Note: the PDK is modified. The flow below ran on ASAP7 with modified .lib files, in which the cells' delays, pin capacitances and power were randomly rescaled. The results are therefore not those of the original ASAP7. The other PDK files (.lef, .gds, wire RC) are unchanged.

<file path="src/rtl/mips_pkg.sv">
// mips_pkg: shared widths, opcodes and fetch-state encoding for the MIPS pipeline
package mips_pkg;
  localparam int NB_INSTR = 32;
  localparam logic [5:0] HALT_OP = 6'b111111;
  localparam logic [NB_INSTR-1:0] NOP = 32'h0;
  typedef enum logic [1:0] {LOAD = 2'd0, RUN = 2'd1, HALTED = 2'd2} fetch_state_t;
  function automatic logic is_halt(input logic [NB_INSTR-1:0] w);
    return w[NB_INSTR-1 -: 6] == HALT_OP;
  endfunction
endpackage

</file>
<file path="src/rtl/instruction_fetch_if.sv">
// instruction_fetch_if: control, load and IF/ID signals between the fetch stage and its neighbours
// inputs to fetch: enable, stall_i, flush_i, load_en_i, load_data_i, pc_i
// outputs from fetch: instr_o, pc_plus4_o, valid_o, pc_enable_o, load_done_o, halt_o
interface instruction_fetch_if import mips_pkg::*; #(parameter int NB_ADDR = 7);
  logic enable;
  logic stall_i;
  logic flush_i;
  logic load_en_i;
  logic [NB_INSTR-1:0] load_data_i;
  logic [NB_ADDR-1:0] pc_i;
  logic [NB_INSTR-1:0] instr_o;
  logic [NB_ADDR-1:0] pc_plus4_o;
  logic valid_o;
  logic pc_enable_o;
  logic load_done_o;
  logic halt_o;
  modport master (
    output enable, stall_i, flush_i, load_en_i, load_data_i, pc_i,
    input instr_o, pc_plus4_o, valid_o, pc_enable_o, load_done_o, halt_o
  );
  modport slave (
    input enable, stall_i, flush_i, load_en_i, load_data_i, pc_i,
    output instr_o, pc_plus4_o, valid_o, pc_enable_o, load_done_o, halt_o
  );
endinterface

</file>
<file path="src/rtl/instr_mem.sv">
// instr_mem: instruction word array, synchronous write port, asynchronous read port
// ports: clock, we/waddr/wdata (write), raddr/rdata (combinational read)
module instr_mem import mips_pkg::*; #(parameter int AW = 5) (
  input  logic clock,
  input  logic we,
  input  logic [AW-1:0] waddr,
  input  logic [NB_INSTR-1:0] wdata,
  input  logic [AW-1:0] raddr,
  output logic [NB_INSTR-1:0] rdata
);
  logic [NB_INSTR-1:0] mem [2**AW];
  always_ff @(posedge clock)
    if (we) mem[waddr] <= wdata;
  assign rdata = mem[raddr];
endmodule

</file>
<file path="src/rtl/instruction_fetch.sv">
// instruction_fetch: IF stage with preloadable instruction memory, IF/ID latch and PC enable
// ports: clock, reset (async, active-high), bus (instruction_fetch_if.slave)
module instruction_fetch import mips_pkg::*; #(parameter int NB_ADDR = 7) (
  input logic clock,
  input logic reset,
  instruction_fetch_if.slave bus
);
  localparam int AW = NB_ADDR - 2;
  localparam logic [1:0] S_LOAD = LOAD;
  localparam logic [1:0] S_RUN = RUN;
  localparam logic [1:0] S_HALT = HALTED;
  logic [1:0] state_q, state_d;
  logic [AW-1:0] wr_ptr_q, wr_ptr_d;
  logic [NB_INSTR-1:0] instr_q, instr_d, rd_word;
  logic [NB_ADDR-1:0] pc4_q, pc4_d;
  logic valid_q, valid_d, done_q, done_d, halt_q, halt_d;
  logic mem_we, load_last, flush, fetch, fetch_halt;
  logic unused_pc;
  assign unused_pc = ^bus.pc_i[1:0];
  assign mem_we = state_q == S_LOAD && bus.load_en_i;
  assign flush = state_q == S_RUN && bus.flush_i;
  assign fetch = state_q == S_RUN && !bus.flush_i && !bus.stall_i && bus.enable;
  instr_mem #(.AW(AW)) u_mem (
    .clock(clock),
    .we(mem_we),
    .waddr(wr_ptr_q),
    .wdata(bus.load_data_i),
    .raddr(bus.pc_i[NB_ADDR-1:2]),
    .rdata(rd_word)
  );
  // loading stops at a HALT word or at the last slot; the pointer never wraps
  always_comb begin
    load_last = mem_we && (is_halt(bus.load_data_i) || &wr_ptr_q);
    fetch_halt = fetch && is_halt(rd_word);
    wr_ptr_d = mem_we && !(&wr_ptr_q) ? wr_ptr_q + 1'b1 : wr_ptr_q;
    done_d = done_q | load_last;
    instr_d = flush ? NOP : fetch ? rd_word : instr_q;
    valid_d = flush ? 1'b0 : fetch ? 1'b1 : valid_q;
    pc4_d = fetch ? bus.pc_i + NB_ADDR'(4) : pc4_q;
    halt_d = halt_q | fetch_halt;
    state_d = load_last ? S_RUN : fetch_halt ? S_HALT : state_q;
  end
  always_ff @(posedge clock or posedge reset)
    if (reset) begin
      state_q <= S_LOAD;
      wr_ptr_q <= '0;
      instr_q <= NOP;
      pc4_q <= '0;
      valid_q <= 1'b0;
      done_q <= 1'b0;
      halt_q <= 1'b0;
    end else begin
      state_q <= state_d;
      wr_ptr_q <= wr_ptr_d;
      instr_q <= instr_d;
      pc4_q <= pc4_d;
      valid_q <= valid_d;
      done_q <= done_d;
      halt_q <= halt_d;
    end
  assign bus.instr_o = instr_q;
  assign bus.pc_plus4_o = pc4_q;
  assign bus.valid_o = valid_q;
  assign bus.load_done_o = done_q;
  assign bus.halt_o = halt_q;
  assign bus.pc_enable_o = state_q == S_RUN && bus.enable && !bus.stall_i && !halt_q;
endmodule

</file>
<file path="src/flat_wrapper.sv">
// flat-port wrapper written by rule: the top's interface ports become plain ports
module instruction_fetch_flat import mips_pkg::*;
#(parameter int NB_ADDR = 7)
  (clock, reset, bus_enable, bus_stall_i, bus_flush_i, bus_load_en_i, bus_load_data_i, bus_pc_i, bus_instr_o, bus_pc_plus4_o, bus_valid_o, bus_pc_enable_o, bus_load_done_o, bus_halt_o);
  instruction_fetch_if #(.NB_ADDR(NB_ADDR)) bus_i ();
  input logic clock;
  input logic reset;
  input wire logic [$bits(bus_i.enable)-1:0] bus_enable;
  input wire logic [$bits(bus_i.stall_i)-1:0] bus_stall_i;
  input wire logic [$bits(bus_i.flush_i)-1:0] bus_flush_i;
  input wire logic [$bits(bus_i.load_en_i)-1:0] bus_load_en_i;
  input wire logic [$bits(bus_i.load_data_i)-1:0] bus_load_data_i;
  input wire logic [$bits(bus_i.pc_i)-1:0] bus_pc_i;
  output wire logic [$bits(bus_i.instr_o)-1:0] bus_instr_o;
  output wire logic [$bits(bus_i.pc_plus4_o)-1:0] bus_pc_plus4_o;
  output wire logic [$bits(bus_i.valid_o)-1:0] bus_valid_o;
  output wire logic [$bits(bus_i.pc_enable_o)-1:0] bus_pc_enable_o;
  output wire logic [$bits(bus_i.load_done_o)-1:0] bus_load_done_o;
  output wire logic [$bits(bus_i.halt_o)-1:0] bus_halt_o;
  assign bus_i.enable = bus_enable;
  assign bus_i.stall_i = bus_stall_i;
  assign bus_i.flush_i = bus_flush_i;
  assign bus_i.load_en_i = bus_load_en_i;
  assign bus_i.load_data_i = bus_load_data_i;
  assign bus_i.pc_i = bus_pc_i;
  assign bus_instr_o = bus_i.instr_o;
  assign bus_pc_plus4_o = bus_i.pc_plus4_o;
  assign bus_valid_o = bus_i.valid_o;
  assign bus_pc_enable_o = bus_i.pc_enable_o;
  assign bus_load_done_o = bus_i.load_done_o;
  assign bus_halt_o = bus_i.halt_o;
  instruction_fetch #(.NB_ADDR(NB_ADDR)) u_core (.clock(clock), .reset(reset), .bus(bus_i));
endmodule
</file>
<file path="config.mk">
export PLATFORM = asap7
export DESIGN_NAME = instruction_fetch_flat
export DESIGN_NICKNAME = d
export VERILOG_FILES = /design/src/rtl/mips_pkg.sv /design/src/rtl/instruction_fetch_if.sv /design/src/rtl/instr_mem.sv /design/src/rtl/instruction_fetch.sv /design/src/flat_wrapper.sv
export SDC_FILE = /design/constraint.sdc
export NUM_CORES = 1
export LEC_CHECK = 0
export ABC_AREA = 1
export ABC_CLOCK_PERIOD_IN_PS = 410
export BC_NLDM_LIB_FILES = /design/modified/asap7sc7p5t_AO_RVT_FF_nldm_211120.lib /design/modified/asap7sc7p5t_INVBUF_RVT_FF_nldm_220122.lib /design/modified/asap7sc7p5t_OA_RVT_FF_nldm_211120.lib /design/modified/asap7sc7p5t_SIMPLE_RVT_FF_nldm_211120.lib /design/modified/asap7sc7p5t_SEQ_RVT_FF_nldm_220123.lib
export BUFFER_PORTS_ARGS = -buffer_cell BUFx2_ASAP7_75t_R
export CORE_MARGIN = 1
export CORE_UTILIZATION = 32
export CORNER = BC
export DETAILED_ROUTE_END_ITERATION = 7
export PLACE_DENSITY_LB_ADDON = 0.25
export SLEW_MARGIN = 20
export SYNTH_ARGS = -nofsm -noshare
export SYNTH_HDL_FRONTEND = slang
export SYNTH_SLANG_ARGS = --single-unit
</file>
<file path="constraint.sdc">
# times in ps, capacitances in fF
create_clock -name clock -period 410 [get_ports clock]
set_input_delay 82 -clock clock [delete_from_list [all_inputs] [get_ports clock]]
set_output_delay 82 -clock clock [all_outputs]
set_load 2 [all_outputs]
</file>
<file path="asap7_excerpts/config.mk">
# From asap7/config.mk (excerpt)
# A value set with ?= is a default, which the design's own settings replace.
export DONT_USE_CELLS          = *x1p*_ASAP7* *xp*_ASAP7*
export DONT_USE_CELLS          += SDF* ICG*
export IO_PLACER_H             ?= M4
export IO_PLACER_V             ?= M5
export PLACE_DENSITY ?= 0.60
export MIN_ROUTING_LAYER       ?= M2
export MIN_CLK_ROUTING_LAYER   ?= M4
export MAX_ROUTING_LAYER       ?= M7
</file>
<file path="asap7_excerpts/tech.lef">
# From asap7/lef/asap7_tech_1x_201209.lef (excerpt)
LAYER M2
  TYPE ROUTING ;
  DIRECTION HORIZONTAL ;
  WIDTH 0.018 ;
  PITCH 0.045 0.036 ;
END M2
LAYER M3
  TYPE ROUTING ;
  DIRECTION VERTICAL ;
  PITCH 0.036 ;
  WIDTH 0.018 ;
END M3
LAYER M4
  TYPE ROUTING ;
  DIRECTION HORIZONTAL ;
  PITCH 0.048 ;
  WIDTH 0.024 ;
END M4
LAYER M5
  TYPE ROUTING ;
  DIRECTION VERTICAL ;
  PITCH 0.048 ;
  WIDTH 0.024 ;
END M5
LAYER M6
  TYPE ROUTING ;
  DIRECTION HORIZONTAL ;
  PITCH 0.064 ;
  WIDTH 0.032 ;
END M6
LAYER M7
  TYPE ROUTING ;
  DIRECTION VERTICAL ;
  PITCH 0.064 ;
  WIDTH 0.032 ;
  TYPE ROUTING ;
  DIRECTION VERTICAL ;
END M7
# From asap7/lef/asap7sc7p5t_28_R_1x_220121a.lef (excerpt)
SITE asap7sc7p5t
  CLASS CORE ;
  SIZE 0.054 BY 0.270 ;
END asap7sc7p5t
</file>
<file path="asap7_excerpts/setRC.tcl">
# From asap7/setRC.tcl (excerpt)
# kohm/um and fF/um, for estimates until the routed wires are extracted.
set_layer_rc -layer M2 -resistance 4.62311E-02 -capacitance 1.84542E-01
set_layer_rc -layer M3 -resistance 3.63251E-02 -capacitance 1.53955E-01
set_layer_rc -layer M4 -resistance 2.03083E-02 -capacitance 1.89434E-01
set_layer_rc -layer M5 -resistance 1.93005E-02 -capacitance 1.71593E-01
set_layer_rc -layer M6 -resistance 1.18619E-02 -capacitance 1.76146E-01
set_layer_rc -layer M7 -resistance 1.25311E-02 -capacitance 1.47030E-01
set_wire_rc -signal -resistance 3.23151E-02 -capacitance 1.73323E-01
set_wire_rc -clock -resistance 5.13971E-02 -capacitance 1.44549E-01
</file>
<file path="asap7_excerpts/modified/cells.lib">
/* modified .lib (not the original values) */
/* An excerpt, not the whole library; the values are the modified ones that the flow read. It holds,
   for a selection of cell families, the type with the most total area after synthesis of the first
   run. Some cells of the worst setup path after synthesis of the first run are included. Delay
   tables are given for some arcs of that path, cut to the rows and columns near its slews and
   loads. Further tables are examples, with their first few index points only. Units and nominal
   conditions, the same in each file, are given once. Other cells, attributes and tables are
   omitted. */
/* /design/modified/asap7sc7p5t_AO_RVT_FF_nldm_211120.lib (modified) */
library (asap7sc7p5t_AO_RVT_FF_nldm_211120) {
  delay_model : table_lookup;
  capacitive_load_unit (1,ff);
  leakage_power_unit : "1pW";
  time_unit : "1ps";
  voltage_unit : "1V";
  nom_voltage : 0.77;
  lu_table_template (delay_template_7x7_x1) {
    variable_1 : input_net_transition;
    variable_2 : total_output_net_capacitance;
  }
  power_lut_template (power_template_7x7_x1) {
    variable_1 : input_transition_time;
    variable_2 : total_output_net_capacitance;
  }
  cell (AO21x1_ASAP7_75t_R) {
    area : 0.08748;
    leakage_power () {
      value : 60.6912;
    }
    pin (Y) {
      direction : output;
      function : "(A1 * A2) + (B)";
      max_capacitance : 46.08;
      timing () {
        related_pin : "A2";
        timing_sense : positive_unate;
        timing_type : combinational;
        cell_rise (delay_template_7x7_x1) {
          index_1 ("20, 40, 80");
          index_2 ("0.72, 1.44");
          values ( \
            "20.5669, 23.5633", \
            "24.0491, 27.0283", \
            "28.7564, 31.7908" \
          );
        }
      }
      internal_power () {
        related_pin : "B";
        when : "(!A1 * !A2)";
        rise_power (power_template_7x7_x1) {
          index_1 ("5, 10, 20");
          index_2 ("0.72, 1.44, 2.88");
          values ( \
            "0.139511, 0.146074, 0.151766", \
            "0.132812, 0.138212, 0.144104", \
            "0.12889, 0.133785, 0.140007" \
          );
        }
      }
    }
    pin (A1) {
      direction : input;
      capacitance : 0.861811;
    }
    pin (A2) {
      direction : input;
      capacitance : 0.8815;
    }
    pin (B) {
      direction : input;
      capacitance : 0.881904;
    }
  }
}
/* /design/modified/asap7sc7p5t_INVBUF_RVT_FF_nldm_220122.lib (modified) */
library (asap7sc7p5t_INVBUF_RVT_FF_nldm_211120) {
  lu_table_template (delay_template_7x7_x1) {
    variable_1 : input_net_transition;
    variable_2 : total_output_net_capacitance;
  }
  cell (BUFx2_ASAP7_75t_R) {
    area : 0.0729;
    leakage_power () {
      value : 92.1973;
    }
    pin (Y) {
      direction : output;
      function : "A";
      max_capacitance : 92.16;
    }
    pin (A) {
      direction : input;
      capacitance : 0.675139;
    }
  }
  cell (BUFx3_ASAP7_75t_R) {
    area : 0.08748;
    pin (Y) {
      direction : output;
      function : "A";
      max_capacitance : 92.16;
      timing () {
        related_pin : "A";
        timing_sense : positive_unate;
        timing_type : combinational;
        cell_rise (delay_template_7x7_x1) {
          index_1 ("10, 20, 40, 80");
          index_2 ("5.76, 11.52, 23.04");
          values ( \
            "28.263, 36.7544, 53.2088", \
            "32.631, 41.0536, 57.5134", \
            "38.4968, 47.067, 63.4539", \
            "46.1902, 54.7931, 71.2784" \
          );
        }
      }
    }
    pin (A) {
      direction : input;
      capacitance : 0.81141;
    }
  }
  cell (INVx1_ASAP7_75t_R) {
    area : 0.04374;
    leakage_power () {
      value : 28.0499;
    }
    pin (Y) {
      direction : output;
      function : "!A";
      max_capacitance : 46.08;
    }
    pin (A) {
      direction : input;
      capacitance : 0.813622;
    }
  }
  cell (INVx3_ASAP7_75t_R) {
    area : 0.0729;
    pin (Y) {
      direction : output;
      function : "!A";
      max_capacitance : 92.16;
      timing () {
        related_pin : "A";
        timing_sense : negative_unate;
        timing_type : combinational;
        cell_fall (delay_template_7x7_x1) {
          index_1 ("20, 40");
          index_2 ("11.52, 23.04");
          values ( \
            "23.8984, 36.6825", \
            "31.0537, 46.0185" \
          );
        }
      }
    }
    pin (A) {
      direction : input;
      capacitance : 2.33175;
    }
  }
}
/* /design/modified/asap7sc7p5t_OA_RVT_FF_nldm_211120.lib (modified) */
library (asap7sc7p5t_OA_RVT_FF_nldm_211120) {
  lu_table_template (delay_template_7x7_x1) {
    variable_1 : input_net_transition;
    variable_2 : total_output_net_capacitance;
  }
  cell (OA21x2_ASAP7_75t_R) {
    area : 0.10206;
    leakage_power () {
      value : 68.6679;
    }
    pin (Y) {
      direction : output;
      function : "(A1 * B) + (A2 * B)";
      max_capacitance : 92.16;
      timing () {
        related_pin : "A1";
        timing_sense : positive_unate;
        timing_type : combinational;
        cell_rise (delay_template_7x7_x1) {
          index_1 ("5, 10");
          index_2 ("1.44, 2.88");
          values ( \
            "22.0921, 25.6666", \
            "24.1564, 27.7318" \
          );
        }
      }
    }
    pin (A1) {
      direction : input;
      capacitance : 0.704927;
    }
    pin (A2) {
      direction : input;
      capacitance : 0.739279;
    }
    pin (B) {
      direction : input;
      capacitance : 0.725406;
    }
  }
}
/* /design/modified/asap7sc7p5t_SIMPLE_RVT_FF_nldm_211120.lib (modified) */
library (asap7sc7p5t_SIMPLE_RVT_FF_nldm_250407) {
  lu_table_template (delay_template_7x7) {
    variable_1 : input_net_transition;
    variable_2 : total_output_net_capacitance;
  }
  power_lut_template (power_template_7x7) {
    variable_1 : input_transition_time;
    variable_2 : total_output_net_capacitance;
  }
  cell (AND2x2_ASAP7_75t_R) {
    area : 0.08748;
    cell_leakage_power : 57.5754;
    leakage_power () {
      value : 57.5754;
    }
    pin (Y) {
      direction : output;
      function : "(A * B)";
      max_capacitance : 92.16;
    }
    pin (A) {
      direction : input;
      capacitance : 0.803048;
    }
    pin (B) {
      direction : input;
      capacitance : 0.819356;
    }
  }
  cell (AND3x1_ASAP7_75t_R) {
    area : 0.08748;
    pin (Y) {
      direction : output;
      function : "(A * B * C)";
      max_capacitance : 46.08;
      timing () {
        related_pin : "A";
        timing_sense : positive_unate;
        timing_type : combinational;
        cell_rise (delay_template_7x7) {
          index_1 ("20, 40, 80");
          index_2 ("1.44, 2.88");
          values ( \
            "39.964, 47.8975", \
            "46.086, 54.224", \
            "54.7396, 62.7918" \
          );
        }
      }
    }
    pin (A) {
      direction : input;
      capacitance : 0.927717;
    }
    pin (B) {
      direction : input;
      capacitance : 0.869675;
    }
    pin (C) {
      direction : input;
      capacitance : 0.916492;
    }
  }
  cell (NAND2x1_ASAP7_75t_R) {
    area : 0.08748;
    cell_leakage_power : 40.8928;
    leakage_power () {
      value : 40.8928;
    }
    pin (Y) {
      direction : output;
      function : "(!A) + (!B)";
      max_capacitance : 46.08;
      timing () {
        related_pin : "A";
        timing_sense : negative_unate;
        timing_type : combinational;
        cell_rise (delay_template_7x7) {
          index_1 ("5, 10, 20");
          index_2 ("0.72, 1.44, 2.88");
          values ( \
            "13.1834, 16.5872, 23.2038", \
            "15.9698, 19.3939, 26.0556", \
            "20.9003, 24.9745, 31.8988" \
          );
        }
      }
    }
    pin (A) {
      direction : input;
      capacitance : 1.45662;
    }
    pin (B) {
      direction : input;
      capacitance : 1.45874;
    }
  }
  cell (NOR2x1_ASAP7_75t_R) {
    area : 0.08748;
    cell_leakage_power : 45.4142;
    leakage_power () {
      value : 45.4142;
    }
    pin (Y) {
      direction : output;
      function : "(!A * !B)";
      max_capacitance : 46.08;
      internal_power () {
        related_pin : "B";
        rise_power (power_template_7x7) {
          index_1 ("5, 10");
          index_2 ("0.72, 1.44");
          values ( \
            "0.670194, 0.685682", \
            "0.652973, 0.665818" \
          );
        }
      }
    }
    pin (A) {
      direction : input;
      capacitance : 1.14391;
    }
    pin (B) {
      direction : input;
      capacitance : 1.1594;
    }
  }
  cell (NOR2x2_ASAP7_75t_R) {
    area : 0.1458;
    pin (Y) {
      direction : output;
      function : "(!A * !B)";
      max_capacitance : 92.16;
      timing () {
        related_pin : "B";
        timing_sense : negative_unate;
        timing_type : combinational;
        cell_rise (delay_template_7x7) {
          index_1 ("40, 80");
          index_2 ("5.76, 11.52, 23.04");
          values ( \
            "23.4654, 33.647, 50.4363", \
            "30.2125, 43.6157, 64.1904" \
          );
        }
      }
    }
    pin (A) {
      direction : input;
      capacitance : 2.21373;
    }
    pin (B) {
      direction : input;
      capacitance : 2.33791;
    }
  }
  cell (OR3x1_ASAP7_75t_R) {
    area : 0.08748;
    cell_leakage_power : 61.1576;
    leakage_power () {
      value : 61.1576;
    }
    pin (Y) {
      direction : output;
      function : "(A) + (B) + (C)";
      max_capacitance : 46.08;
      timing () {
        related_pin : "A";
        timing_sense : positive_unate;
        timing_type : combinational;
        cell_rise (delay_template_7x7) {
          index_1 ("5, 10");
          index_2 ("0.72, 1.44, 2.88");
          values ( \
            "13.78, 16.6512, 22.0328", \
            "15.7212, 18.5961, 23.988" \
          );
        }
      }
    }
    pin (A) {
      direction : input;
      capacitance : 0.725601;
    }
    pin (B) {
      direction : input;
      capacitance : 0.680638;
    }
    pin (C) {
      direction : input;
      capacitance : 0.717357;
    }
  }
  cell (TIEHIx1_ASAP7_75t_R) {
    area : 0.04374;
    cell_leakage_power : 0.864846;
    leakage_power () {
      value : 0.864846;
    }
    pin (H) {
      direction : output;
      function : "1";
    }
  }
  cell (XOR2x2_ASAP7_75t_R) {
    area : 0.16038;
    cell_leakage_power : 138.794;
    leakage_power () {
      value : 138.794;
    }
    pin (Y) {
      direction : output;
      function : "(A * !B) + (!A * B)";
      max_capacitance : 92.16;
      timing () {
        related_pin : "A";
        timing_sense : non_unate;
        timing_type : combinational;
        cell_rise (delay_template_7x7) {
          index_1 ("5, 10, 20");
          index_2 ("1.44, 2.88, 5.76");
          values ( \
            "37.3187, 41.4953, 48.6052", \
            "39.6893, 43.8726, 50.981", \
            "43.812, 47.9988, 55.1116" \
          );
        }
      }
    }
    pin (A) {
      direction : input;
      capacitance : 1.17507;
    }
    pin (B) {
      direction : input;
      capacitance : 1.27645;
    }
  }
}
/* /design/modified/asap7sc7p5t_SEQ_RVT_FF_nldm_220123.lib (modified) */
library (asap7sc7p5t_SEQ_RVT_FF_nldm_220123) {
  lu_table_template (delay_template_7x7) {
    variable_1 : input_net_transition;
    variable_2 : total_output_net_capacitance;
  }
  power_lut_template (passive_power_template_7x1) {
    variable_1 : input_transition_time;
  }
  cell (DFFASRHQNx1_ASAP7_75t_R) {
    area : 0.37908;
    pin (QN) {
      direction : output;
      function : "IQN";
      max_capacitance : 46.08;
      timing () {
        related_pin : "CLK";
        timing_sense : non_unate;
        timing_type : rising_edge;
        cell_rise (delay_template_7x7) {
          index_1 ("5, 10, 20");
          index_2 ("1.44, 2.88, 5.76, 11.52");
          values ( \
            "65.5708, 75.0147, 90.6931, 117.363", \
            "68.0416, 77.4901, 93.1652, 119.895", \
            "72.4289, 81.8766, 97.5566, 124.277" \
          );
        }
      }
    }
    pin (CLK) {
      direction : input;
      capacitance : 0.503152;
    }
    pin (D) {
      direction : input;
      capacitance : 0.623429;
    }
    pin (RESETN) {
      direction : input;
      capacitance : 0.802909;
    }
    pin (SETN) {
      direction : input;
      capacitance : 1.16446;
    }
    ff (IQN,IQNN) {
      clear : "!SETN";
      clocked_on : "CLK";
      next_state : "!D";
      preset : "!RESETN";
    }
  }
  cell (DFFHQNx1_ASAP7_75t_R) {
    area : 0.2916;
    leakage_power () {
      value : 82.8839;
    }
    pin (QN) {
      direction : output;
      function : "IQN";
      max_capacitance : 46.08;
    }
    pin (CLK) {
      direction : input;
      capacitance : 0.52201;
      internal_power () {
        when : "(!D * !QN)";
        fall_power (passive_power_template_7x1) {
          index_1 ("5, 10, 20");
          values ( \
            "0.963518, 0.955741, 0.948819" \
          );
        }
      }
    }
    pin (D) {
      direction : input;
      capacitance : 0.62135;
    }
    ff (IQN,IQNN) {
      clocked_on : "CLK";
      next_state : "!D";
    }
  }
}
</file>
Results with the modified .lib:
# After elaboration in Yosys (flattened, before gate mapping)

Memories as Yosys holds them, arrays and structs flattened.
Index checks and enable logic that the tools add are counted.

Register bits: 49
Bits in writable memories: 1024
Bits of input ports: 45
Output and inout port bits: 43
Word-level logic and storage cells: 43
Memories kept: 1

Memories:

| name             | depth | bits a word | read ports | clocked after Yosys merged registers in | write ports | line            | text |
|---|---|---|---|---|---|---|---|
| u_core.u_mem.mem | 32    | 32          | 1          | 0                                       | 1           | instr_mem.sv:11 | `logic [NB_INSTR-1:0] mem [2**AW];` |

$add $sub $neg: 2
Equality and inequality tests: 3
Multiplexer cells: 8
Bitwise logic cells: 2
Reduce and logical (&&, ||, !) cells: 20

Operators by type and width:

| cell                                                                   | number |
|---|---|
| 32-bit 2-to-1 mux                                                      | 2 |
| 6-bit equality test (second input constant)                            | 2 |
| 1-bit logical AND                                                      | 11 |
| 7-bit by 3-bit adder with 7-bit output (second input constant)         | 1 |
| 5-bit by 1-bit adder with 5-bit output (second input constant)         | 1 |
| 5-bit AND reduction                                                    | 1 |
| 1-bit zero test                                                        | 4 |
| 1-bit 2-to-1 mux                                                       | 4 |
| 2-bit 2-to-1 mux                                                       | 2 |
| 2-bit nonzero test                                                     | 2 |
| 2-bit by 1-bit equality test with 1-bit output (second input constant) | 1 |
| 2-bit zero test                                                        | 1 |
| 1-bit OR                                                               | 2 |
| 1-bit logical OR                                                       | 1 |

# Logic depth before layout (Yosys ltp)

Gate-level depths: netlist of the first run.

Word-level depth: 7
Gate-level depth with buffers: 15
Depth with buffers taken out: 13

# By module

A second synthesis of the first run with hierarchy kept.

Cells, all modules: 6003
Area, all modules: 783.748 µm²

Modules (own cells, without submodules):

| module            | times used | cells an instance | area an instance (µm²) | sequential area each (µm²) |
|---|---|---|---|---|
| instr_mem         | 1          | 5744              | 747.094                | 298.598 |
| instruction_fetch | 1          | 259               | 36.654                 | 18.575 |

# Worst setup path after synthesis of the first run

OpenSTA, ideal clock, no wires.

Path type: register to register
From: register u_core.state_q[1]
To: memory u_core.u_mem.mem[0][10]
Setup time: 24.9 ps
Arrival: 363.1 ps
Data required time: 385.1 ps
Path slack: 22.0 ps
Cell stages (with the launch flop): 8
Clock period less this slack: 388.0 ps
Cell sequence: DFFASRHQNx1 > AND3x1 > BUFx3 > AND3x1 > INVx3 > NOR2x2 > BUFx3 > AO21x1

Longest elaborated chain between the ends: 4

RTL lines:

| item                                   | line                    | text |
|---|---|---|
| start, declared                        | instruction_fetch.sv:12 | `logic [1:0] state_q, state_d;` |
| start signal, assigned                 | instruction_fetch.sv:53 | `state_q <= state_d;` |
| 2-bit zero test                        | instruction_fetch.sv:20 | `assign mem_we = state_q == S_LOAD && bus.load_en_i;` |
| 1-bit logical AND                      | instruction_fetch.sv:20 |  |
| 1-bit 2-to-1 mux                       | instr_mem.sv:13         | `if (we) mem[waddr] <= wdata;` |
| 1-bit 2-to-1 mux (not written as such) | instr_mem.sv:13         |  |
| end, declared                          | instr_mem.sv:11         |  |

No other way between the ends.

# Worst setup path in the final report of the first run

From: register u_core.state_q[0]
To: memory u_core.u_mem.mem[15][10]

The elaborated chain is that of the path after synthesis.

# The excerpt's cells in the synthesized netlist of the first run

Instances and area:

| cell type        | number | total area (µm²) |
|---|---|---|
| DFFHQNx1         | 1024   | 298.598 |
| AO21x1           | 1435   | 125.534 |
| NOR2x1           | 1278   | 111.799 |
| BUFx2            | 311    | 22.672 |
| OA21x2           | 217    | 22.147 |
| DFFASRHQNx1      | 49     | 18.575 |
| BUFx3            | 112    | 9.798 |
| INVx1            | 203    | 8.879 |
| AND2x2           | 81     | 7.086 |
| NOR2x2           | 33     | 4.811 |
| NAND2x1          | 26     | 2.274 |
| AND3x1           | 25     | 2.187 |
| XOR2x2           | 4      | 0.642 |
| OR3x1            | 5      | 0.437 |
| INVx3            | 3      | 0.219 |
| TIEHIx1          | 1      | 0.044 |
| other types (23) | 572    | 81.240 |
| all cells        | 5379   | 716.942 |

# Worst setup path after synthesis of the first run, arc by arc

OpenSTA, ideal clock, no wires.

Path type: register to register
Launch clock arrival: 0.0 ps

Arc by arc:

| cell type   | arc       | edge in and out | input slew (ps) | fanout | load capacitance (fF) | cell delay (ps) |
|---|---|---|---|---|---|---|
| DFFASRHQNx1 | CLK to QN | rise to rise    | 0.0             | 4      | 4.18                  | 79.6 |
| AND3x1      | A to Y    | rise to rise    | 56.4            | 2      | 1.74                  | 51.3 |
| BUFx3       | A to Y    | rise to rise    | 28.2            | 10     | 9.06                  | 39.9 |
| AND3x1      | A to Y    | rise to rise    | 34.4            | 1      | 2.33                  | 49.4 |
| INVx3       | A to Y    | rise to fall    | 34.0            | 8      | 18.67                 | 37.8 |
| NOR2x2      | B to Y    | fall to rise    | 52.6            | 10     | 11.75                 | 37.2 |
| BUFx3       | A to Y    | rise to rise    | 51.5            | 10     | 8.82                  | 45.3 |
| AO21x1      | A2 to Y   | rise to rise    | 34.4            | 1      | 0.62                  | 22.7 |

Arrival: 363.1 ps
Data required time: 385.1 ps
Path slack: 22.0 ps

Results with the modified .lib:
==> results of run 1 <==
-- worst max-delay path: stages (launching register included) --
cell and delay, ps:
DFFASRHQNx1 77, AND3x2 48, BUFx3 46, AND2x2 47, INVx3 31, NOR2x2 43
BUFx12f 47, NOR2x1 16, AO21x1 18
-- state kept, by name (all words and copies together) (netlist names) --
name / flops
u_core.wr_ptr_q: 5
u_core.bus.instr_o: 32
u_core.bus.halt_o: 1
u_core.bus.valid_o: 1
u_core.bus.load_done_o: 1
u_core.state_q: 2
u_core.u_mem.mem: 1024
u_core.bus.pc_plus4_o: 7
-- layer usage --
layer / routed length (um) / vias to the layer above / track usage [%]
M6: 0 / 0 / 0
M7: 0 / - / 0
M2: 9010 / 28100 / 25.0
M4: 1360 / 156 / 1.30
M5: 292 / 2 / 1.16
M1: - / 18000 / -
M3: 9410 / 2200 / 19.1
-- placed cells by master, fill, tap and decap left out, types with 4 or more instances in the layout --
master       count
TIEHIx1         49
DFFASRHQNx1     49
AO22x1          12
NAND2x2          6
INVx5            4
AOI22x1         12
BUFx6f         191
OR3x1            5
BUFx12f          5
BUFx24          46
AND3x1          22
NAND2x1         22
BUFx16f          5
XOR2x2           4
INVx1          200
BUFx8           11
AND2x2          80
DFFHQNx1      1024
INVx3            9
NOR2x1        1276
AO21x1        1435
AOI221x1         5
OAI22x1         23
BUFx12           6
BUFx3          176
OAI21x1        114
NOR2x2          36
OA21x2         217
OA211x2         88
OA221x2         38
INVx2            7
NOR3x1         102
AOI21x1         56
AOI211x1        38
OA22x2           4
BUFx2          109
-- worst min-delay path by stage --
stage	start	end	slack, ps	cells past startpoint
5_1_grt	bus_flush_i	u_core.bus.instr_o[30]$_DFFE_PP0P_	13	4
4_1_cts	bus_flush_i	u_core.bus.instr_o[30]$_DFFE_PP0P_	0.2	4
3_5_place_dp	u_core.bus.halt_o$_DFF_PP0_	u_core.bus.halt_o$_DFF_PP0_	65	1
6_report	bus_load_data_i[13]	u_core.u_mem.mem[13][13]$_DFFE_PP_	19	3
3_3_place_gp	u_core.bus.halt_o$_DFF_PP0_	u_core.bus.halt_o$_DFF_PP0_	66	1
2_1_floorplan	u_core.bus.halt_o$_DFF_PP0_	u_core.bus.halt_o$_DFF_PP0_	61	1
-- final cells by class --
type,count,area share [%]
multi-input cells,3602,45.3
flip-flops and latches,1073,41.2
repair buffers,474,6.79
clock buffers,79,3.34
well taps,438,1.66
inverters,213,1.29
tie cells,49,0.278
clock inverters,17,0.203
-- power by group --
group          switching [mW]  internal, mW
logic                   0.457         0.420
clock network            1.50          3.23
registers             0.00284          5.08
total                    1.96          8.73
-- kinds of logic after synthesis --
kind of cell | Yosys count | synth area share [%]
AOI/OAI and AO/OA | 2042 | 28.1
xor gates and xnor gates | 4 | 0.0895
buffers and inverters | 704 | 7.25
DFF | 1073 | 44.2
other | 1 | 0.00610
and+or+nand+nor | 1555 | 20.3
-- per-stage QoR --
stage               cells  setup WS [ps]  hold WS, ps  total power, mW  cell area (um2)
global placement     5824          -38.7         66.0             6.18              740
finish               5945          -10.7         19.0             10.7              770
global route         5945          -18.6         12.6             10.9              770
floorplan            5427           22.0         60.9             6.01              719
detailed placement   5824          -39.9         65.1             6.17              740
CTS                  5940          -19.9        0.171             10.7              769
-- what timing repair did --
action / CTS / global route
hold buffers: 16 / 0
gates cloned: 1 / 3
setup endpoints to repair: 148 / 103
resized for setup: 7 / 16
hold endpoints to repair: 46 / 0
setup buffers: 3 / 2
pin swaps: 1 / 0
==> flow_summary.ini, run 1 <==
[final_layout]
multi_input_area_um2 = 349
regArea_um2 = 317
drive_gt1_share_pct = 19.3
diodes = 0
syn2layout_area_growth_pct = 7.42
nNetsFinal = 5509
fill_cells = 9961
final_util_pct = 34.5

[clock_network]
htreeDepth = 2
cts_tree = done
path_clk_slew_ps = 24
cts_root_buf = BUFx16f
clock_latency_ps = 136
clockBufferDepth = 3
clock-sinks = 1073
cts_buffers = 51

[worst_setup_path]
crit_end = u_core.u_mem.mem[15][10]$_DFFE_PP_
critPathKind = flop to flop
r2r_end = u_core.u_mem.mem[15][10]$_DFFE_PP_
arrival_ps = 533
rrSetupSlack_ps = -11
crit_start = u_core.state_q[0]$_DFFE_PP0P_
endpoint_kind = flop
crit_fanout = 17
r2r_cells = 8
startpoint_type = flop
reg2reg_from = u_core.state_q[0]$_DFFE_PP0P_
critical_path_required_ps = 522

[pwr]
ir_drop_uv = 7470
power.density_nw_per_um2 = 13900
leakagePower_nw = 382

[sta]
finalMaxSlewViolations = 0
tightest_slew_ps = 239
setup_viol = 36
finalCriticalPeriod_ps = 421
rsz0062_at_grt = yes
slew_headroom_pct = 25.3
setup_tns_ps = -155
clock.fmax_mhz = 2380
fin_skew_ps = 15.2
hold_violations = 0
setup_ws_ps = -10.7
fin_crit_sh_pct = 103

[die]
die_y_um = 49.3
io_pins = 88
die_area_um2 = 2430
core_area_um2 = 2240
start_util_pct = 32.1
placementRows = 175
die_w_um = 49.3

[synth]
yosysTopAreaCell = DFFHQNx1
synth_top_area_share_pct = 41.6
synth_cell_types = 39
yosysWarnings = 1
syn_area_per_cell_um2 = 0.133
synth-seq-cells = 1073
synthArstFlopShare_pct = 4.57
synth_common_cells = AO21x1, NOR2x1, DFFHQNx1
syn-cell-area_um2 = 717
yosysMostFrequentCell = AO21x1
synth_top_flop_cell = DFFHQNx1
synthCells = 5379
ys_seq_area_share_pct = 44.2
synth.area.top_cells = DFFHQNx1, AO21x1, NOR2x1

[detailed_routing]
ant_nets = 0
first_iter_violations = 1015
route.detailed.drc = 0
first_pass_iters = 4
num_vias = 48500
wire_per_inst_um = 3.38
finalWirelength_mm = 20.1
vias_per_cell = 8.15

[placed_design]
gp_congestion = 0.563
portBuffers = 87
hpwl_mm = 13.1

[global_route]
overflow = 0
grt_usage_pct = 9.57
grt_start_max_net_pins = 42
grt_pass1_wl_mm = 28.1
grt_pass1_vias = 41800

[job]
cap_viol_max_count = 0

[status]
outcome = finished with violations
violations = negative setup slack

[min_path]
hold_class = primary input to flop
No activity file was read; power rests on OpenSTA's default activity.
==> run 2, diff against run 1 <==
Settings changed: SYNTH_HIERARCHICAL from default to 1, SYNTH_MINIMUM_KEEP_SIZE from default to 0.
Results with the modified .lib:
==> flow_summary.ini, run 2 <==
[pwr]
power.density_nw_per_um2 = 19900
leakagePower_nw = 412
ir_drop_uv = 7940

[worst_setup_path]
r2r_end = u_core/u_mem/mem[4][9]$_DFFE_PP_
critPathKind = flop to flop
endpoint_kind = flop
reg2reg_from = u_core/wr_ptr_q[4]$_DFFE_PP0P_
slowest_stage = DFFASRHQNx1
arrival_ps = 504
crit_fanout = 16
startpoint_type = flop
r2r_cells = 7
rrSetupSlack_ps = 13
slowest_delay_ps = 85
crit_chain = INVx1, INVx2, AND3x4, AND2x4, BUFx3, NOR2x1, AO21x1
critical_path_required_ps = 517

[detailed_routing]
ant_nets = 0
first_pass_iters = 4
num_vias = 50300
vias_per_cell = 7.63
finalWirelength_mm = 19.8
route.detailed.drc = 0
first_iter_violations = 843
wire_per_inst_um = 3.01

[synth]
ys_seq_area_share_pct = 40.5
yosysTopAreaCell = DFFHQNx1
yosysMostFrequentCell = NOR2x1
synth_top_flop_cell = DFFHQNx1
syn_area_per_cell_um2 = 0.131
synthCells = 6003
yosysWarnings = 34
synth_common_cells = NOR2x1, AO21x1, DFFHQNx1
synthArstFlopShare_pct = 4.57
synth_top_area_share_pct = 38.1
synth-seq-cells = 1073
syn-cell-area_um2 = 784
synth.area.top_cells = DFFHQNx1, NOR2x1, AO21x1
synth_cell_types = 33

[placed_design]
hpwl_mm = 13.3
place_area_um2 = 803
gp_congestion = 0.560
portBuffers = 87
pre_cts_ws_ps = -32.2

[die]
die_area_um2 = 2650
die_y_um = 51.5
start_util_pct = 32.3
io_pins = 88
core_area_um2 = 2430
placementRows = 182
die_w_um = 51.5

[min_path]
min_from = bus_flush_i
holdPathStages = 5
hold_class = primary input to flop
holdPathEnd = u_core/bus.pc_plus4_o[6]$_DFFE_PP0P_

[sta]
rsz0062_at_grt = yes
hold_ws_ps = 23.6
finalCriticalPeriod_ps = 397
setup_ws_ps = 13.2
fin_skew_ps = 14.2
tightest_slew_ps = 239
setup_viol = 0
fin_crit_sh_pct = 96.8
clock.fmax_mhz = 2520
setup_tns_ps = 0
finalMaxSlewViolations = 0
slew_headroom_pct = 25.2
hold_violations = 0

[clock_network]
cts_tree = done
cts_root_buf = BUFx16f
clockBufferDepth = 3
clock-sinks = 1073
clock_latency_ps = 131
path_clk_slew_ps = 28
htreeDepth = 2
cts_buffers = 50

[global_route]
grt_pass1_vias = 44000
grt_usage_pct = 8.69
overflow = 0
grt_start_max_net_pins = 33
grt_pass1_wl_mm = 28.3

[final_layout]
syn2layout_area_growth_pct = 6.17
diodes = 0
fill_cells = 11000
final_util_pct = 34.3
drive_gt1_share_pct = 15.3
final_common_cell = NOR2x1
fin_area_um2 = 832
final_cell_mix = NOR2x1, AO21x1, DFFHQNx1
regMostFlops = u_core/u_mem/mem
nNetsFinal = 6144
largest_register_ffs = 1024

[job]
cap_viol_max_count = 0

[status]
outcome = finished, final reports clean
==> run 2: changes by cell type after synthesis, moves of 89 or more <==
cell / before / now
OAI21x1: 114 / 217
OA21x2: 217 / 128
NOR3x1: 102 / 209
BUFx2: 311 / 200
AO21x1: 1435 / 1173
NOR2x1: 1278 / 2043
==> run 2: layout make-up <==
class	instances	area, um2	share of cell area (%)
well taps	456	13.3	1.60
clock inverters	18	1.36	0.163
repair buffers	508	55.1	6.63
multi-input cells	4158	405	48.7
clock buffers	74	25.5	3.07
tie cells	49	2.14	0.258
flip-flops and latches	1073	317	38.1
inverters	259	12.3	1.48
==> run 2: worst max-delay path by stage <==
stage	from	to	slack, ps
CTS	u_core/state_q[0]$_DFFE_PP0P_	bus_pc_enable_o	-10
finish	u_core/wr_ptr_q[4]$_DFFE_PP0P_	u_core/u_mem/mem[4][9]$_DFFE_PP_	13
global placement	bus_pc_i[2]	u_core/state_q[0]$_DFFE_PP0P_	-42
global route	u_core/state_q[0]$_DFFE_PP0P_	bus_pc_enable_o	-4
floorplan	bus_pc_i[4]	u_core/state_q[0]$_DFFE_PP0P_	1
detailed placement	bus_pc_i[2]	u_core/state_q[0]$_DFFE_PP0P_	-32
==> run 2: power breakdown <==
group / total [mW] / leakage [nW] / switching [mW] / internal, mW
Sequential: 7.94 / 75.1 / 0.715 / 7.23
Clock: 4.68 / 28.4 / 1.47 / 3.21
Combinational: 3.95 / 308 / 1.84 / 2.11
Total: 16.6 / 412 / 4.02 / 12.6
==> run 2: worst max-delay path: cells and delay by family, from the launching register on <==
family / cells / cell delay (ps)
compound gates: 1 / 19
flops: 1 / 85
simple gates: 3 / 121
buf+inv: 3 / 130
==> run 2: kinds of logic after synthesis <==
family | share of synthesized area [%]
flops | 40.5
simple gates | 29.4
xor+xnor | 0.143
buf+inv | 7.86
other cells | 0.00558
compound gates | 22.1
==> run 2: stage by stage <==
step | cells | total power [mW]
after CTS | 6586 | 16.6
final | 6595 | 16.6
after floorplan | 6051 | 11.6
after global placement | 6482 | 12.1
after global routing | 6595 | 16.9
after detailed placement | 6482 | 12.1
==> run 2: repair_timing <==
| item | CTS | global route |
|---|---|---|
| hold endpoints to repair | 18 | 0 |
| endpoints found under the setup margin | 1 | 82 |
| hold buffers | 11 | 0 |
| setup buffers | 1 | 9 |
| pin swaps | 1 | 3 |
| resized for setup | 1 | 6 |
==> run 2: per-layer routing <==
metal	GRT usage (%)	wire (um)	up-vias
M2	22.0	9010	28900
M5	0.888	281	0
M4	1.18	1000	158
M1	-	-	19600
M3	18.0	9520	1731
M7	0	0	-
M6	0	0	0
==> run 3, diff against run 2 <==
Settings changed: BUFFER_PORTS_ARGS -buffer_cell BUFx2_ASAP7_75t_R to default, DONT_BUFFER_PORTS from default to 1.
Results with the modified .lib:
==> flow_summary.ini, run 3 (synthesis gave the netlist of run 2 again) <==
[clock_network]
clock-sinks = 1073
clock_latency_ps = 135
htreeDepth = 2
clockBufferDepth = 3
cts_buffers = 50
cts_root_buf = BUFx16f
cts_tree = done
path_clk_slew_ps = 24

[detailed_routing]
vias_per_cell = 7.79
ant_nets = 0
num_vias = 50800
first_pass_iters = 4
wire_per_inst_um = 3.24
route.detailed.drc = 0
first_iter_violations = 842
finalWirelength_mm = 21.2

[final_layout]
final_cell_mix = NOR2x1, AO21x1, DFFHQNx1
drive_gt1_share_pct = 14.2
syn2layout_area_growth_pct = 5.86
fill_cells = 11000
final_common_cell = NOR2x1
largest_register_ffs = 1024
regArea_um2 = 317
diodes = 0
nNetsFinal = 6069
regMostFlops = u_core/u_mem/mem
multi_input_area_um2 = 405

[die]
io_pins = 88
die_w_um = 51.5
die_y_um = 51.5
core_area_um2 = 2430
start_util_pct = 32.3
placementRows = 182
die_area_um2 = 2650

[placed_design]
portBuffers = 0
pre_cts_ws_ps = -266
hpwl_mm = 12.9
gp_congestion = 0.554

[sta]
tightest_slew_ps = 260
hold_violations = 0
slew_headroom_pct = 18.6
fin_crit_sh_pct = 108
clock.fmax_mhz = 2250
setup_ws_ps = -34.1
finalCriticalPeriod_ps = 444
fin_skew_ps = 16.2
hold_ws_ps = 19.9
finalMaxSlewViolations = 0
setup_tns_ps = -338
setup_viol = 21
rsz0062_at_grt = yes

[status]
outcome = finished with violations
violations = negative setup slack

[worst_setup_path]
endpoint_kind = flop
crit_fanout = 28
critPathKind = primary input to flop
r2r_cells = 7
startpoint_type = primary input
arrival_ps = 545
critical_path_required_ps = 511

[pwr]
combPwrFrac_pct = 23.8
clkPwrFrac_pct = 27.9
leakagePower_nw = 409
p_sw_mw = 4.08
power.density_nw_per_um2 = 19900
p_int_mw = 12.4
p_seq_share_pct = 48.2
p_sw_share_pct = 24.8
ir_drop_uv = 7490

[global_route]
grt_pass1_vias = 44000
grt_usage_pct = 9.16
grt_pass1_wl_mm = 29.4
grt_start_max_net_pins = 111
overflow = 0

[min_path]
hold_class = primary input to async pin

[job]
cap_viol_max_count = 0
==> run 3: cell count changes in the layout (fill, tap and decap cells not counted), moves of 7 or more <==
cell     before  now
BUFx6f      199  142
BUFx2        98   74
BUFx3       210  189
BUFx16f       5   21
BUFx24       46   55
BUFx8        13    6
==> run 3: power by group through the flow <==
stage	combinational (mW)	clock (mW)	sequential, mW
finish	3.92	4.60	7.95
floorplan	3.46	0	8.13
detailed placement	3.69	0	8.18
global route	4.08	4.76	8.00
CTS	3.88	4.65	7.95
global placement	3.68	0	8.18
==> run 3: through the flow <==
stage,cells,area (um2),power [mW],util (%)
floorplan,6051,786,11.6,-
global placement,6319,788,11.9,32.5
detailed placement,6319,788,11.9,32.5
CTS,6493,823,16.5,33.9
global route,6521,830,16.8,34.2
finish,6521,830,16.5,34.2
==> run 3: area by class of cell <==
cell class / instances / share of cell area, %
Sequential cell: 1073 / 38.2
Timing Repair Buffer: 433 / 6.39
Clock buffer: 67 / 2.92
Tap cell: 456 / 1.60
Tie cell: 49 / 0.258
Clock inverter: 26 / 0.315
Multi-Input combinational cell: 4158 / 48.8
Inverter: 259 / 1.49
==> run 3: metal layers <==
metal	global-route usage [%]	vias to the layer above	share of wire [%]	routed length, um
M2	23.3	29200	45	9450
M5	0.908	3	1.2	262
M3	18.5	2048	47	9980
M6	0	2	0.052	11
M1	-	19400	-	-
M7	0	-	0	0
M4	1.74	164	6.9	1460
==> run 3: critical path, stage by stage <==
cell	delay (ps)
BUFx24	50
BUFx24	64
INVx11	23
BUFx12f	40
NOR2x1	16
NOR3x1	13
NOR2x1	15
OAI21x1	16
NOR2x1	15
NOR3x1	14
NOR2x1	21
NAND2x1	29
NOR3x1	22
INVx1	17
NOR2x1	14
OAI21x1	15
==> run 3: path summary, 6_finish.rpt <==
path                            slack, ps                                  to                              from
max in group asynchronous             304   u_core/bus.instr_o[0]$_DFFE_PP0P_                             reset
worst max register to register         11    u_core/u_mem/mem[5][9]$_DFFE_PP_    u_core/wr_ptr_q[4]$_DFFE_PP0P_
min in group clock                     25   u_core/bus.instr_o[2]$_DFFE_PP0P_                       bus_flush_i
worst min-delay path                   20  u_core/bus.instr_o[30]$_DFFE_PP0P_                             reset
worst min register to register         68    u_core/bus.load_done_o$_DFF_PP0_  u_core/bus.load_done_o$_DFF_PP0_
worst max-delay path                  -34       u_core/state_q[0]$_DFFE_PP0P_                       bus_pc_i[2]
==> run 3: what timing repair did <==
| item | 4_1_cts | 5_1_grt |
|---|---|---|
| setup endpoints to repair | 36 | 59 |
| gates cloned | 7 | 13 |
| setup buffers | 1 | 13 |
| hold buffers | 73 | 0 |
| endpoints found under the hold margin | 1072 | 0 |
| pin swaps | 1 | 2 |
